### src/rtl/rom_pkg.sv
// ---------------------------------------------------------------------------
// rom_pkg
// Shared definitions for the ROM burst reader:
//   - state_e            : FSM state encoding (IDLE / STREAM)
//   - ROM_DEFAULT_DEPTH  : number of populated words in the default image
//   - ROM_IMAGE          : contents of the default ROM image (16-bit words)
// ---------------------------------------------------------------------------
package rom_pkg;

  typedef enum logic {
    ST_IDLE   = 1'b0,
    ST_STREAM = 1'b1
  } state_e;

  localparam int ROM_DEFAULT_DEPTH = 25;

  localparam logic [15:0] ROM_IMAGE [ROM_DEFAULT_DEPTH] = '{
    16'd2,   16'd0,   16'd104, 16'd2,   16'd12,
    16'd7,   16'd33,  16'd5,   16'd91,  16'd17,
    16'd200, 16'd64,  16'd3,   16'd250, 16'd18,
    16'd77,  16'd1,   16'd129, 16'd45,  16'd60,
    16'd99,  16'd8,   16'd150, 16'd36,  16'd145
  };

endpackage

### src/rtl/rom_table.sv
// ---------------------------------------------------------------------------
// rom_table
// Combinational lookup into the default ROM image.
// Ports:
//   addr  in   ADDR_W  word address
//   data  out  DATA_W  word at addr, or 0 when addr is outside the populated
//                      range (>= DEPTH, or beyond the stored image)
// ---------------------------------------------------------------------------
module rom_table
  import rom_pkg::*;
#(
  parameter int DATA_W = 16,
  parameter int ADDR_W = 16,
  parameter int DEPTH  = ROM_DEFAULT_DEPTH
) (
  input  logic [ADDR_W-1:0] addr,
  output logic [DATA_W-1:0] data
);

  // A DEPTH larger than the stored image leaves the extra words reading zero.
  localparam int POP_LIMIT = (DEPTH < ROM_DEFAULT_DEPTH) ? DEPTH : ROM_DEFAULT_DEPTH;

  logic [31:0] addr_ext;

  always_comb begin
    addr_ext = 32'(addr);
    data     = '0;
    if (addr_ext < 32'(POP_LIMIT)) begin
      data = DATA_W'(ROM_IMAGE[addr_ext[4:0]]);
    end
  end

endmodule

### src/rtl/rom_burst_reader.sv
// ---------------------------------------------------------------------------
// rom_burst_reader
// Accepts a burst request (start address + length-1) and streams consecutive
// ROM words through a registered valid/ready output stage.
// Ports:
//   CLK, RST              clock, synchronous active-high reset
//   REQ_VALID/REQ_READY   request handshake (ready only while idle)
//   REQ_ADDR, REQ_LEN     first word address, words in burst minus one
//   OUT, OUT_VALID        registered read data and its valid flag
//   OUT_READY             consumer accepts the presented word
//   OUT_LAST              final word of the burst (qualified by OUT_VALID)
//   BUSY                  burst in progress
// ---------------------------------------------------------------------------
module rom_burst_reader
  import rom_pkg::*;
#(
  parameter int DATA_W = 16,
  parameter int ADDR_W = 16,
  parameter int DEPTH  = ROM_DEFAULT_DEPTH,
  parameter int LEN_W  = 8,
  parameter int WRAP   = 0
) (
  input  logic              CLK,
  input  logic              RST,
  input  logic              REQ_VALID,
  output logic              REQ_READY,
  input  logic [ADDR_W-1:0] REQ_ADDR,
  input  logic [LEN_W-1:0]  REQ_LEN,
  output logic [DATA_W-1:0] OUT,
  output logic              OUT_VALID,
  input  logic              OUT_READY,
  output logic              OUT_LAST,
  output logic              BUSY
);

  state_e             state_q, state_d;
  logic [ADDR_W-1:0]  addr_q, addr_d;
  logic [LEN_W-1:0]   cnt_q, cnt_d;
  logic [DATA_W-1:0]  out_q, out_d;
  logic               out_valid_q, out_valid_d;
  logic               out_last_q, out_last_d;
  logic [ADDR_W-1:0]  rd_addr;
  logic [DATA_W-1:0]  rd_data;

  // With WRAP set, the populated window is circular; otherwise the address
  // simply rolls over at 2^ADDR_W.
  function automatic logic [ADDR_W-1:0] next_addr(input logic [ADDR_W-1:0] a);
    if (WRAP != 0 && 32'(a) == 32'(DEPTH - 1)) begin
      return '0;
    end
    return a + ADDR_W'(1);
  endfunction

  rom_table #(
    .DATA_W (DATA_W),
    .ADDR_W (ADDR_W),
    .DEPTH  (DEPTH)
  ) u_rom_table (
    .addr (rd_addr),
    .data (rd_data)
  );

  // The first word is loaded on the acceptance edge itself, so the table is
  // addressed straight from the request while idle. cnt_q holds the count
  // belonging to the next word to load; that word is last when it is zero.
  always_comb begin
    state_d     = state_q;
    addr_d      = addr_q;
    cnt_d       = cnt_q;
    out_d       = out_q;
    out_valid_d = out_valid_q;
    out_last_d  = out_last_q;
    rd_addr     = (state_q == ST_IDLE) ? REQ_ADDR : addr_q;

    case (state_q)
      ST_IDLE: begin
        if (REQ_VALID) begin
          state_d     = ST_STREAM;
          out_d       = rd_data;
          out_valid_d = 1'b1;
          out_last_d  = (REQ_LEN == '0);
          addr_d      = next_addr(REQ_ADDR);
          cnt_d       = REQ_LEN - LEN_W'(1);
        end
      end
      ST_STREAM: begin
        if (out_valid_q && OUT_READY && out_last_q) begin
          state_d     = ST_IDLE;
          out_valid_d = 1'b0;
          out_last_d  = 1'b0;
        end else if (!out_last_q && (!out_valid_q || OUT_READY)) begin
          out_d       = rd_data;
          out_valid_d = 1'b1;
          out_last_d  = (cnt_q == '0);
          addr_d      = next_addr(addr_q);
          cnt_d       = cnt_q - LEN_W'(1);
        end
      end
      default: state_d = ST_IDLE;
    endcase
  end

  // Reset wins over everything, dropping any burst in flight.
  always_ff @(posedge CLK) begin
    if (RST) begin
      state_q     <= ST_IDLE;
      addr_q      <= '0;
      cnt_q       <= '0;
      out_q       <= '0;
      out_valid_q <= 1'b0;
      out_last_q  <= 1'b0;
    end else begin
      state_q     <= state_d;
      addr_q      <= addr_d;
      cnt_q       <= cnt_d;
      out_q       <= out_d;
      out_valid_q <= out_valid_d;
      out_last_q  <= out_last_d;
    end
  end

  // Ready is masked by RST so no request can be accepted in the reset cycle.
  assign REQ_READY = (state_q == ST_IDLE) && !RST;
  assign BUSY      = (state_q == ST_STREAM);
  assign OUT       = out_q;
  assign OUT_VALID = out_valid_q;
  assign OUT_LAST  = out_last_q;

endmodule

### config.mk
export PLATFORM = asap7
export DESIGN_NAME = rom_burst_reader
export DESIGN_NICKNAME = d
export VERILOG_FILES = /design/src/rtl/rom_pkg.sv /design/src/rtl/rom_table.sv /design/src/rtl/rom_burst_reader.sv
export SDC_FILE = /design/constraint.sdc
export NUM_CORES = 1
export LEC_CHECK = 0
export BUFFER_PORTS_ARGS = -buffer_cell BUFx2_ASAP7_75t_R
export CAP_MARGIN = 15
export CORE_UTILIZATION = 45
export CORNER = TC
export DETAILED_ROUTE_END_ITERATION = 10
export HOLD_SLACK_MARGIN = 3.0
export PLACE_DENSITY_LB_ADDON = 0.25
export SYNTH_ARGS = -nofsm -noshare
export SYNTH_HDL_FRONTEND = slang
export SYNTH_SLANG_ARGS = --single-unit
### constraint.sdc
# times in ps, capacitances in fF
create_clock -name CLK -period 635 [get_ports CLK]
set_input_delay 95.25 -clock CLK [delete_from_list [all_inputs] [get_ports CLK]]
set_output_delay 95.25 -clock CLK [all_outputs]
set_load 1 [all_outputs]
# Word level (Yosys, flattened, before mapping)
# Memory sizes are Yosys's and may differ from the RTL's.
# Cells that the tools add are included.
[classes]
mux = 27
n_eq_ne = 4
order_cmp = 2
bitwise_logic = 2
reduce_logical = 12
add_sub_neg = 4
[ops]
columns = ["op", "count"]
rows = [
  ["2-to-1 mux 16 bit", 10],
  ["one-hot mux 16 bit (2 select lines)", 2],
  ["adder 16 x 1 -> 16 bit (second input constant)", 2],
  ["2-to-1 mux 8 bit", 3],
  ["zero test 8 bit", 2],
  ["< comparator 16 x 5 -> 1 bit (second input constant)", 1],
  ["one-hot mux 8 bit (2 select lines)", 1],
  ["subtractor 8 x 1 -> 8 bit (second input constant)", 2],
  ["2-to-1 mux 1 bit", 8],
  [">= comparator 6 bit (second input constant)", 1],
  ["NOT 5 -> 6 bit", 1],
  ["one-hot mux 1 bit (2 select lines)", 3],
  ["logical AND 1 bit", 4],
  ["!= test 2 bit (second input constant)", 2],
  ["zero test 1 bit", 3],
  ["!= test 3 x 1 -> 1 bit (second input constant)", 1],
  ["AND reduction 3 bit", 1],
  ["!= test 2 x 1 -> 1 bit (second input constant)", 1],
  ["AND reduction 2 bit", 1],
  ["logical OR 1 bit", 1],
  ["NOT 1 bit", 1],
]
[totals]
n_memories = 1
romBits = 512
out_inout_bits = 20
ff_bits = 43
word_cells = 58
in_bits = 28
[memory_table]
columns = ["memory", "depth", "width", "rd", "rd_ports_with_merged_regs", "wr", "line_no", "rtl"]
rows = [
  ["(name not given)", 32, 16, 1, 0, 0, "rom_table.sv:29", "data = DATA_W'(ROM_IMAGE[addr_ext[4:0]]);"],
]

# Longest topological paths before layout
# Gate-level depths: netlist of run 1.
[logic_depth]
depth_word = 9
mapped_depth = 9

# Hierarchy
# From an unflattened synthesis of run 1, not the netlist that was laid out.
[hier_totals]
cells_unflattened = 404
hier_area_um2 = 47.137
[modules_own_cells]
columns = ["mod", "instances", "cells_each", "area_per_inst_um2"]
rows = [
  ["rom_burst_reader", 1, 326, 39.614],
  ["rom_table", 1, 78, 7.523],
]

# Least setup slack after synthesis of run 1
# OpenSTA, ideal clock, no wires.
[synth_path]
kind = "input to register"
start = "input REQ_ADDR[0]"
end = "register out_q[0], in the netlist OUT[0]"
arrival_ps = 308.8
setup_slack_ps = 304.5
t_required_ps = 613.4
setup_ps = 21.6
path_stages = 7
cell_sequence = "AND2x2 -> OR4x1 -> OA211x2 -> OR5x1 -> BUFx3 -> AO221x1 -> AOI21x1"
[synth_via]
elab_chain_len = 9
[synth_lines]
columns = ["item", "line_no", "rtl"]
rows = [
  ["from (decl)", "rom_burst_reader.sv:27", "input logic [ADDR_W-1:0] REQ_ADDR,"],
  ["2-to-1 mux 16 bit *", "rom_burst_reader.sv:73", "rd_addr = (state_q == ST_IDLE) ? REQ_ADDR : addr_q;"],
  ["NOT 5 -> 6 bit (implied by the code)", "rom_table.sv:29", ""],
  ["memory read (32 x 16 bit)", "--", ""],
  ["2-to-1 mux 16 bit (implied by the code) (2 in series)", "rom_table.sv:29", ""],
  ["2-to-1 mux 16 bit *", "rom_table.sv:28", "if (addr_ext < 32'(POP_LIMIT)) begin"],
  ["2-to-1 mux 16 bit", "rom_burst_reader.sv:91", "end else if (!out_last_q && (!out_valid_q || OUT_READY)) begin"],
  ["2-to-1 mux 16 bit", "rom_burst_reader.sv:87", "if (out_valid_q && OUT_READY && out_last_q) begin"],
  ["one-hot mux 16 bit (2 select lines) *", "rom_burst_reader.sv:75", "case (state_q)"],
  ["to (signal assigned)", "rom_burst_reader.sv:116", "out_q <= out_d;"],
  ["to (decl)", "rom_burst_reader.sv:39", "logic [DATA_W-1:0] out_q, out_d;"],
]
# Every way passes the cells marked *; elsewhere a longest branch is shown, timed or not. The select of a mux whose other input is x is not followed.
# A chain may end at the register's enable or synchronous reset.

# Worst setup path in the final report of run 1
[layout_path]
start = "register state_q, in the netlist BUSY"
end = "register out_q[0], in the netlist OUT[0]"
[layout_via]
elab_chain_len = 9
[layout_lines]
columns = ["item", "line_no", "rtl"]
rows = [
  ["from (decl)", "rom_burst_reader.sv:36", "state_e state_q, state_d;"],
  ["from (signal assigned)", "rom_burst_reader.sv:113", "state_q <= state_d;"],
  ["2-to-1 mux 16 bit", "rom_burst_reader.sv:73", ""],
  ["NOT 5 -> 6 bit (implied by the code)", "rom_table.sv:29", ""],
  ["memory read (32 x 16 bit)", "--", ""],
  ["2-to-1 mux 16 bit (implied by the code) (2 in series)", "rom_table.sv:29", ""],
  ["2-to-1 mux 16 bit", "rom_table.sv:28", ""],
  ["2-to-1 mux 16 bit", "rom_burst_reader.sv:91", ""],
  ["2-to-1 mux 16 bit", "rom_burst_reader.sv:87", ""],
  ["one-hot mux 16 bit (2 select lines)", "rom_burst_reader.sv:75", ""],
]
# Several ways; a longest one is shown, not always the timed one. The select of a mux whose other input is x is not followed.

==> results of run 1 <==
[synthesized netlist by cell type, drive strengths merged (4+ instances only)]
library cell / n / area, um^2
NAND3: 7 / 1.123
AND4: 6 / 0.6269
AND2: 24 / 2.100
OR2: 12 / 1.050
AO21: 33 / 2.887
AO221: 4 / 0.5832
DFFHQN: 35 / 10.21
NAND2: 48 / 4.257
OR4: 12 / 1.225
OA211: 14 / 1.633
AOI22: 7 / 1.021
OAI21: 12 / 1.400
AND3: 8 / 0.6998
AOI21: 11 / 1.283
NOR2: 20 / 1.808
OR3: 24 / 2.100
AO32: 6 / 0.6998
INV: 27 / 1.181
XNOR2: 10 / 1.604
OA21: 11 / 1.123
BUF: 31 / 2.464
[placed cells by master (no fill, tap or decap), types with 3 or more instances in the layout]
cell type / netlist / routed
AO21x1: 33 / 33
AND3x1: 8 / 8
AO221x1: 4 / 4
XNOR2x2: 10 / 10
OAI21x1: 12 / 12
AND2x2: 24 / 24
BUFx2: 27 / 45
AOI21x1: 11 / 11
AO32x1: 6 / 6
NOR2x1: 19 / 19
OA21x2: 11 / 11
OR2x2: 12 / 12
OA211x2: 14 / 14
DFFHQNx1: 35 / 34
AND5x1: 3 / 3
OR4x1: 12 / 12
NAND2x1: 47 / 47
AND4x1: 5 / 5
TIELOx1: 1 / 8
OR3x1: 24 / 24
INVx1: 27 / 27
OR5x1: 3 / 3
AOI22x1: 7 / 7
NAND3x1: 7 / 7
[metal layers]
| layer | share of wire [%] | wire (um) |
|---|---|---|
| M2 | 38 | 324 |
| M3 | 50 | 423 |
| M4 | 8.6 | 73 |
| M5 | 3.6 | 31 |
| M6 | 0 | 0 |
| M7 | 0 | 0 |
[worst paths after layout]
kind,from,endpoint,cells past startpoint
max,BUSY,OUT[0],7
min reg2reg,OUT[7],OUT[7],3
min,OUT[7],OUT[7],3
max reg2reg,BUSY,OUT[0],7
[critical path: cells and delay by family (launching register included)]
kind / cells / cell delay [ps]
flops: 1 / 109
simple gates: 3 / 146
buf+inv: 1 / 52
compound gates: 3 / 121
[cells by family after synthesis]
logic type | Yosys count | share of synthesized area (%)
XOR/XNOR | 11 | 4.128
buffers and inverters | 58 | 8.530
AND/OR/NAND/NOR | 168 | 37.09
other | 1 | 0.1024
flip-flops | 35 | 23.88
AO/OA/AOI/OAI | 102 | 26.27
[stage by stage]
step / total power (W) / setup slack, ps / instances / utilization, %
after floorplan: 0.0001407 / 304.5 / 382 / -
after global placement: 0.0001473 / 191.0 / 461 / 49.94
after detailed placement: 0.0001477 / 188.7 / 461 / 49.94
after CTS: 0.0001878 / 180.2 / 469 / 50.77
after global routing: 0.0001935 / 163.5 / 469 / 50.77
final: 0.0001873 / 179.0 / 469 / 50.77
[where the power goes]
group          leakage [nW]  switching [W]  internal, W
Clock                 0.853      0.0000233    0.0000190
Sequential             7.88     0.00000615    0.0000722
Combinational          28.3      0.0000360    0.0000307
[registers in the layout, indices dropped and copies added, names as in the netlist]
register	flops
BUSY	1
OUT	8
OUT_LAST	1
OUT_VALID	1
addr_q	16
cnt_q	8
[final cells by class]
type                       count  area [um^2]
timing repair buffer          40        2.989
fill                         509        44.96
inverter                      27        1.181
tie                            8       0.3499
clock buffer                   8       0.7582
sequential                    35        10.22
tap                           70        2.041
multi-input combinational    281        28.84
==> results.json, run 1 <==
{
  "outcome": "completed",
  "cp_slowest_cell": "DFFHQNx2",
  "stdcell_area_um2": 46.38,
  "power_leakage_nw": 37.03,
  "coreArea_um2": 91.34,
  "rsz0062_at_grt": "false",
  "first_global_vias": 3075,
  "drive_gt1_share_pct": 31.33,
  "synth_area_per_cell_um2": 0.1140,
  "fp-row-count": 35,
  "synthFlopType": "DFFHQNx1",
  "cts_resized": 0,
  "cts_setup_buffers": 0,
  "die_width_um": 11.74,
  "maxCapViolations": 0,
  "nets": 426,
  "cts_tree": "done",
  "synthCells": 375,
  "grt_use_total_pct": 7.536,
  "ys_ff_latch": 35,
  "remaining_drc_errors": 0,
  "die_y_um": 11.74,
  "io_pins": 48,
  "drt_pass1_iterations": 4,
  "crit_path_start_kind": "flip-flop",
  "maxSlewHeadroom_pct": 35.51,
  "final_hold_viol_count": 0,
  "finalCritPeriodShare_pct": 71.82,
  "yosysWarnings": 1,
  "drtIter0Drc": 83,
  "grt_use_m2_pct": 16.47,
  "dpl-instance-area_um2": 45.62,
  "max_freq_mhz": 2193,
  "path_class": "reg -> reg",
  "async_flop_share_pct": 0,
  "wl_per_cell_um": 1.817,
  "vias": 3294,
  "h-tree-depth": 2,
  "fin_crit_ps": 456.0,
  "synth_area_um2": 42.73,
  "cts-root-buf": "BUFx2",
  "cp.arrival_ps": 494,
  "max_stage_delay_ps": 109,
  "powerDensity_nw_per_um2": 4039,
  "holdWs_ps": 68.99,
  "vdd_drop_max_mv": 1.154,
  "clock-sinks": 35,
  "area_growth_pct": 8.530,
  "drv_slew": 0,
  "gp_congestion": 0.5376,
  "setup_tns_ps": 0,
  "die-area_um2": 137.9,
  "grt_max_degree": 40,
  "setup_viol": 0,
  "via_per_inst": 7.023,
  "grt-busiest-layer": "M2",
  "grtUsagem3_pct": 15.91,
  "skew_ps": 5.635,
  "r2r_slack_ps": 179,
  "grt_overflow": 0,
  "yosysSeqAreaShare_pct": 23.88,
  "synth.distinct_cells": 36,
  "wl_um": 852,
  "cts_hold_buf": 0,
  "dp_hpwl_um": 610.2,
  "critPathCaptureType": "flip-flop",
  "initial_core_util_pct": 46.78,
  "max-clock-path-buffers": 2,
  "clkSlewWorstSetupHoldPaths_ps": 36,
  "grtUsagem4_pct": 2.105,
  "clkLatencyLatePin_ps": 54,
  "diodes": 0,
  "cts_made_buffers": 5,
  "hp-class": "reg -> reg",
  "grt_pass1_wl_um": 1374,
  "ant_nets": 0,
  "required_ps": 673,
  "port_buffers": 39,
  "crit_fanout": 39,
  "tightest_slew_ps": 206.4,
  "crit_chain": "BUFx6f, NAND2x1, OA21x2, OR4x1, OR5x1, AO221x1, AOI21x1"
}
(Power assumes the default switching activity.)
==> run 2: changes to the inputs <==
Settings changed: ABC_AREA set to 1.
Clock period 635 ps to 395 ps, I/O delays scaled along.
==> run 2 against run 1 <==
Clock power grew to 2.7 times the previous value. Critical path depth is the same. Via count shrank 8.7%. Register-to-register slack lost 130 ps. Cell count grew 1.5%. Setup slack lost 130 ps. Synthesized cell count shrank 1.3%. Clock skew grew 2.1 ps. Sequential power grew 59%. Non-clock buffer count grew 4.
==> results.json, run 2 <==
{
  "cts_resized": 0,
  "cts_setup_buffers": 0,
  "clock-sinks": 35,
  "final_hold_viol_count": 0,
  "cp_common_cell": "BUFx3",
  "fin_crit_ps": 350.7,
  "cp_top_family": "buffers and inverters",
  "hp-class": "in -> reg",
  "finalCritPeriodShare_pct": 88.77,
  "critPathCaptureType": "flip-flop",
  "via_per_inst": 6.319,
  "routed-wl-m3_um": 373,
  "seq_area_um2": 10.22,
  "final_common_cell": "NAND2x1",
  "crit_buf_inv": 4,
  "synthTopCellsByCount": "57 x NAND2x1, 40 x AOI21x1, 40 x NOR2x1",
  "yosysMostFrequentCell": "NAND2x1",
  "layout_common_cells": "57 x NAND2x1, 44 x BUFx2, 40 x NOR2x1, 40 x AOI21x1, 35 x INVx1",
  "grt_overflow": 0,
  "grt_use_total_pct": 7.125,
  "coreArea_um2": 95.00,
  "grt_pass1_wl_um": 1318,
  "drt-m2-wl_um": 306,
  "clkSlewWorstSetupHoldPaths_ps": 38,
  "synth_compound_area_share_pct": 28.49,
  "vdd_drop_max_mv": 2.660,
  "outcome": "completed",
  "synth_xor_area_share_pct": 4.861,
  "max_stage_delay_ps": 73,
  "synth.distinct_cells": 33,
  "synth_area_per_cell_um2": 0.1175,
  "wl_um": 770,
  "stdcell_count": 476,
  "required_ps": 432,
  "vias": 3008,
  "nets": 431,
  "synth_top_area_cell": "DFFHQNx1",
  "io_pins": 48,
  "clockPowerShare_pct": 31.8,
  "grt_max_degree": 44,
  "die_width_um": 11.83,
  "drtIter0Drc": 61,
  "gp_congestion": 0.5450,
  "synthCells": 370,
  "remaining_drc_errors": 0,
  "pwr-share-seq_pct": 34.8,
  "yosysSeqAreaShare_pct": 23.47,
  "fp-row-count": 36,
  "synthFlopType": "DFFHQNx1",
  "max_freq_mhz": 2852,
  "die_y_um": 11.83,
  "wl_m4_um": 61,
  "synth_top_area_share_pct": 23.47,
  "clkLatencyLatePin_ps": 57,
  "max-clock-path-buffers": 2,
  "yosys.area_share.adder_pct": 0,
  "power_leakage_nw": 35.69,
  "drive_gt1_share_pct": 24.75,
  "multi_input_area_um2": 29.13,
  "cp_slowest_cell": "INVx2",
  "sw_frac_of_total_pct": 34.12,
  "setup_tns_ps": 0,
  "diodes": 0,
  "h-tree-depth": 2,
  "crit_path_start_kind": "flip-flop",
  "cts-root-buf": "BUFx2",
  "port_buffers": 39,
  "initial_core_util_pct": 45.78,
  "crit_chain": "BUFx3, INVx1, OAI21x1, INVx2, BUFx3, NAND2x1, AOI21x1",
  "powerDensity_nw_per_um2": 7439,
  "yosysWarnings": 1,
  "synthSimpleGateAreaFrac_pct": 33.62,
  "skew_ps": 7.756,
  "maxCapViolations": 0,
  "cts_hold_buf": 0,
  "synth_area_um2": 43.49,
  "async_flop_share_pct": 0,
  "area_growth_pct": 11.30,
  "crit_fanout": 35,
  "top_register": "addr_q",
  "comb_power_share_pct": 33.4,
  "synth_comb_area_leader": "simple AND/OR/NAND/NOR gates",
  "ys_ff_latch": 35,
  "path_class": "reg -> reg",
  "p_int_w": 0.0002372,
  "dp_hpwl_um": 586.3,
  "cts_tree": "done",
  "switchingPower_w": 0.0001229,
  "setup_viol": 0,
  "cts_made_buffers": 5,
  "dp.cells": 468,
  "cp.arrival_ps": 388,
  "ys_top_cells_by_area": "DFFHQNx1 23%, NAND2x1 11%, AOI21x1 11%, NOR2x1 8.0%, AO21x1 6.6%",
  "highest_layer": "M5",
  "maxSlewHeadroom_pct": 53.81,
  "largest_register_ffs": 16,
  "first_global_vias": 2951,
  "rsz0062_at_grt": "false",
  "ant_nets": 0,
  "drv_slew": 0,
  "die-area_um2": 140.0,
  "drt_pass1_iterations": 2,
  "num-fill-cells": 543,
  "tightest_slew_ps": 147.8,
  "wl_per_cell_um": 1.618
}
run 2: cell count changes in the layout (fill, tap and decap cells not counted), sizes merged, moves of 11 or more:
cell | before | now
OR3 | 24 | 6
XOR2 | 1 | 12
NOR2 | 20 | 44
AND2 | 24 | 5
INV | 27 | 39
OR4 | 12 | 0
AOI21 | 11 | 40
NAND2 | 48 | 61
run 2: logic make-up after synthesis:
family,Yosys count
and+or+nand+nor,143
AOI/OAI and AO/OA,114
buffers and inverters,64
DFF,35
xor gates and xnor gates,13
other,1
run 2: worst reg2reg max path, stage delays in order, from the launching register on:
cell	delay, ps
DFFHQNx2	69
BUFx3	37
INVx1	53
OAI21x1	29
INVx2	73
BUFx3	49
NAND2x1	12
AOI21x1	12
run 2: area by class of cell:
class | instances | area share [%]
clock buffers | 8 | 2.982
inverters | 39 | 3.645
multi-input cells | 270 | 60.18
flip-flops and latches | 35 | 21.11
well taps | 72 | 4.337
tie cells | 8 | 0.7229
repair buffers | 44 | 7.018
run 2: worst paths after layout:
kind	start	endpoint	slack [ps]	cells after the start
worst min-delay path	REQ_VALID	BUSY	35	2
worst min register to register	addr_q[0]	addr_q[0]	59	1
worst max register to register	BUSY	OUT[4]	44	7
worst max-delay path	BUSY	OUT[4]	44	7
run 2: power by group through the flow:
stage               sequential (W)  combinational (W)  clock, W
floorplan                 0.000129           0.000109         0
global placement          0.000130           0.000120         0
detailed placement        0.000130           0.000120         0
CTS                       0.000126           0.000121  0.000116
global route              0.000126           0.000127  0.000119
finish                    0.000125           0.000120  0.000114
run 2: through the flow:
step | power, W | utilization [%] | setup WS, ps | area (um^2) | hold WS [ps]
2_1_floorplan | 0.0002387 | - | 104.1 | 43.80 | 58.17
3_3_place_gp | 0.0002498 | 49.43 | 60.59 | 46.96 | 59.64
3_5_place_dp | 0.0002505 | 49.43 | 56.51 | 46.96 | 60.46
4_1_cts | 0.0003620 | 50.95 | 45.77 | 48.41 | 32.90
5_1_grt | 0.0003720 | 50.95 | 28.70 | 48.41 | 31.49
6_report | 0.0003601 | 50.95 | 44.34 | 48.41 | 35.08
run 2: metal layers:
metal  vias to the layer above  GRT usage (%)
M1                        1257              -
M2                        1593          16.10
M3                         128          14.45
M4                          30          2.384
M5                           0          1.687
M6                           0              0
M7                           -              0
==> run 3: changes to the inputs <==
Settings changed: ABC_AREA 1 to unset.
==> run 3 against run 2 <==
Sequential cell count unchanged. Largest cell class unchanged. Via count increased by 11%. Wire length increased by 11%. Core utilization increased by 0.59 points. Clock power decreased by 51%. Critical path depth unchanged. First-iteration DRC count increased by 51%. Maximum frequency decreased by 6.0%.
==> results.json, run 3 (synthesis results as in run 1) <==
{
  "grt_max_degree": 43,
  "cp.arrival_ps": 412,
  "final_common_cell": "NAND2x1",
  "cts-root-buf": "BUFx2",
  "grt-busiest-layer": "M2",
  "max_stage_delay_ps": 83,
  "pwr-share-seq_pct": 42.6,
  "power_leakage_nw": 37.81,
  "comb_power_share_pct": 38.2,
  "wl_per_cell_um": 1.781,
  "vdd_drop_max_mv": 1.609,
  "critPathCaptureType": "flip-flop",
  "layout_setup_ws_ps": 21.95,
  "layout_common_cells": "47 x NAND2x1, 46 x BUFx2, 34 x DFFHQNx1, 33 x AO21x1, 27 x INVx1",
  "setup_tns_ps": 0,
  "setup_viol": 0,
  "maxSlewHeadroom_pct": 59.61,
  "crit_chain": "BUFx6f, NAND2x1, AND4x1, NAND3x1, OR5x1, AO221x1, AOI21x1",
  "grt_use_m2_pct": 17.08,
  "nets": 436,
  "hp-class": "in -> reg",
  "grt_use_total_pct": 7.648,
  "crit_path_start_kind": "flip-flop",
  "switchingPower_w": 0.0001057,
  "clock-sinks": 35,
  "first_global_vias": 3173,
  "finalCritPeriodShare_pct": 94.44,
  "cp_slowest_cell": "DFFHQNx2",
  "grtUsagem4_pct": 2.543,
  "grt_pass1_wl_um": 1405,
  "crit_fanout": 42,
  "path_class": "reg -> reg",
  "clockPowerShare_pct": 19.2,
  "skew_ps": 6.122,
  "required_ps": 434,
  "grt_overflow": 0,
  "gp_congestion": 0.5603,
  "area_growth_pct": 10.17,
  "initial_core_util_pct": 46.78,
  "remaining_drc_errors": 0,
  "vias": 3332,
  "ant_nets": 0,
  "max-clock-path-buffers": 2,
  "maxCapViolations": 0,
  "port_buffers": 39,
  "drv_slew": 0,
  "powerDensity_nw_per_um2": 6221,
  "drtIter0Drc": 92,
  "grtUsagem3_pct": 15.82,
  "outcome": "completed",
  "top_register": "addr_q",
  "drt_pass1_iterations": 4,
  "clkLatencyLatePin_ps": 54,
  "cts_resized": 0,
  "final_hold_viol_count": 0,
  "p_int_w": 0.0001871,
  "dp_hpwl_um": 632,
  "rsz0062_at_grt": "false",
  "cts_made_buffers": 5,
  "tightest_slew_ps": 129.2,
  "cts_setup_buffers": 0,
  "wl_um": 853,
  "fp-row-count": 35,
  "largest_register_ffs": 16,
  "fin_crit_ps": 373.0,
  "dp_worst_setup_slack_ps": 36.27,
  "die_width_um": 11.74,
  "io_pins": 48,
  "drive_gt1_share_pct": 33.01,
  "via_per_inst": 6.956,
  "h-tree-depth": 2,
  "die-area_um2": 137.9,
  "clkSlewWorstSetupHoldPaths_ps": 34,
  "max_freq_mhz": 2681,
  "cts_hold_buf": 0,
  "sw_frac_of_total_pct": 36.09,
  "diodes": 0,
  "coreArea_um2": 91.34,
  "die_y_um": 11.74,
  "cts_tree": "done",
  "num-fill-cells": 507
}
## run 3: cell count changes in the layout (fill, tap and decap cells not counted), sizes merged, moves of 11 or more
cell / before / now
AND2: 5 / 24
NAND2: 61 / 48
INV: 39 / 28
OR4: 0 / 12
OR3: 6 / 24
AOI21: 40 / 11
XOR2: 12 / 1
NOR2: 44 / 20
## run 3: path summary, 6_finish.rpt
kind | start | to | slack (ps) | cells after the start
max | BUSY | OUT[0] | 22 | 7
max reg2reg | BUSY | OUT[0] | 22 | 7
min | REQ_VALID | BUSY | 39 | 2
min reg2reg | OUT[3] | OUT[3] | 69 | 3
## run 3: final cells by class
cell class / instances / area, um^2 / area share (%)
tap: 70 / 2.041 / 4.336
tie: 8 / 0.3499 / 0.7433
multi-input combinational: 281 / 28.84 / 61.26
sequential: 35 / 10.22 / 21.71
timing repair buffer: 50 / 3.864 / 8.207
clock buffer: 7 / 0.5103 / 1.084
clock inverter: 1 / 0.07290 / 0.1548
inverter: 27 / 1.181 / 2.509
## run 3: stage by stage
stage	power, W	cells	utilization (%)	cell area [um^2]	hold slack (ps)
2_1_floorplan	0.0002262	382	-	43.04	69.02
3_3_place_gp	0.0002401	471	50.90	46.50	69.56
3_5_place_dp	0.0002407	471	50.90	46.50	69.51
4_1_cts	0.0002936	479	51.54	47.08	37.59
5_1_grt	0.0003028	479	51.54	47.08	35.53
6_report	0.0002929	479	51.54	47.08	39.18
## run 3: power by group through the flow
stage	sequential (W)	clock, W	combinational, W
4_1_cts	0.000125	0.0000571	0.000112
3_5_place_dp	0.000129	0	0.000111
2_1_floorplan	0.000128	0	0.0000982
6_report	0.000125	0.0000562	0.000112
5_1_grt	0.000125	0.0000599	0.000117
3_3_place_gp	0.000129	0	0.000111
## run 3: worst max-delay path: cells and delay by family (launching register included)
| kind | cells | cell delay (ps) |
|---|---|---|
| buf+inv | 1 | 38 |
| simple gates | 4 | 162 |
| flops | 1 | 83 |
| compound gates | 2 | 55 |
## run 3: metal layers
metal  wire length [um]  share of wire [%]
M2                  328                 38
M3                  419                 49
M4                   75                8.8
M5                   29                3.4
M6                    0                  0
M7                    0                  0
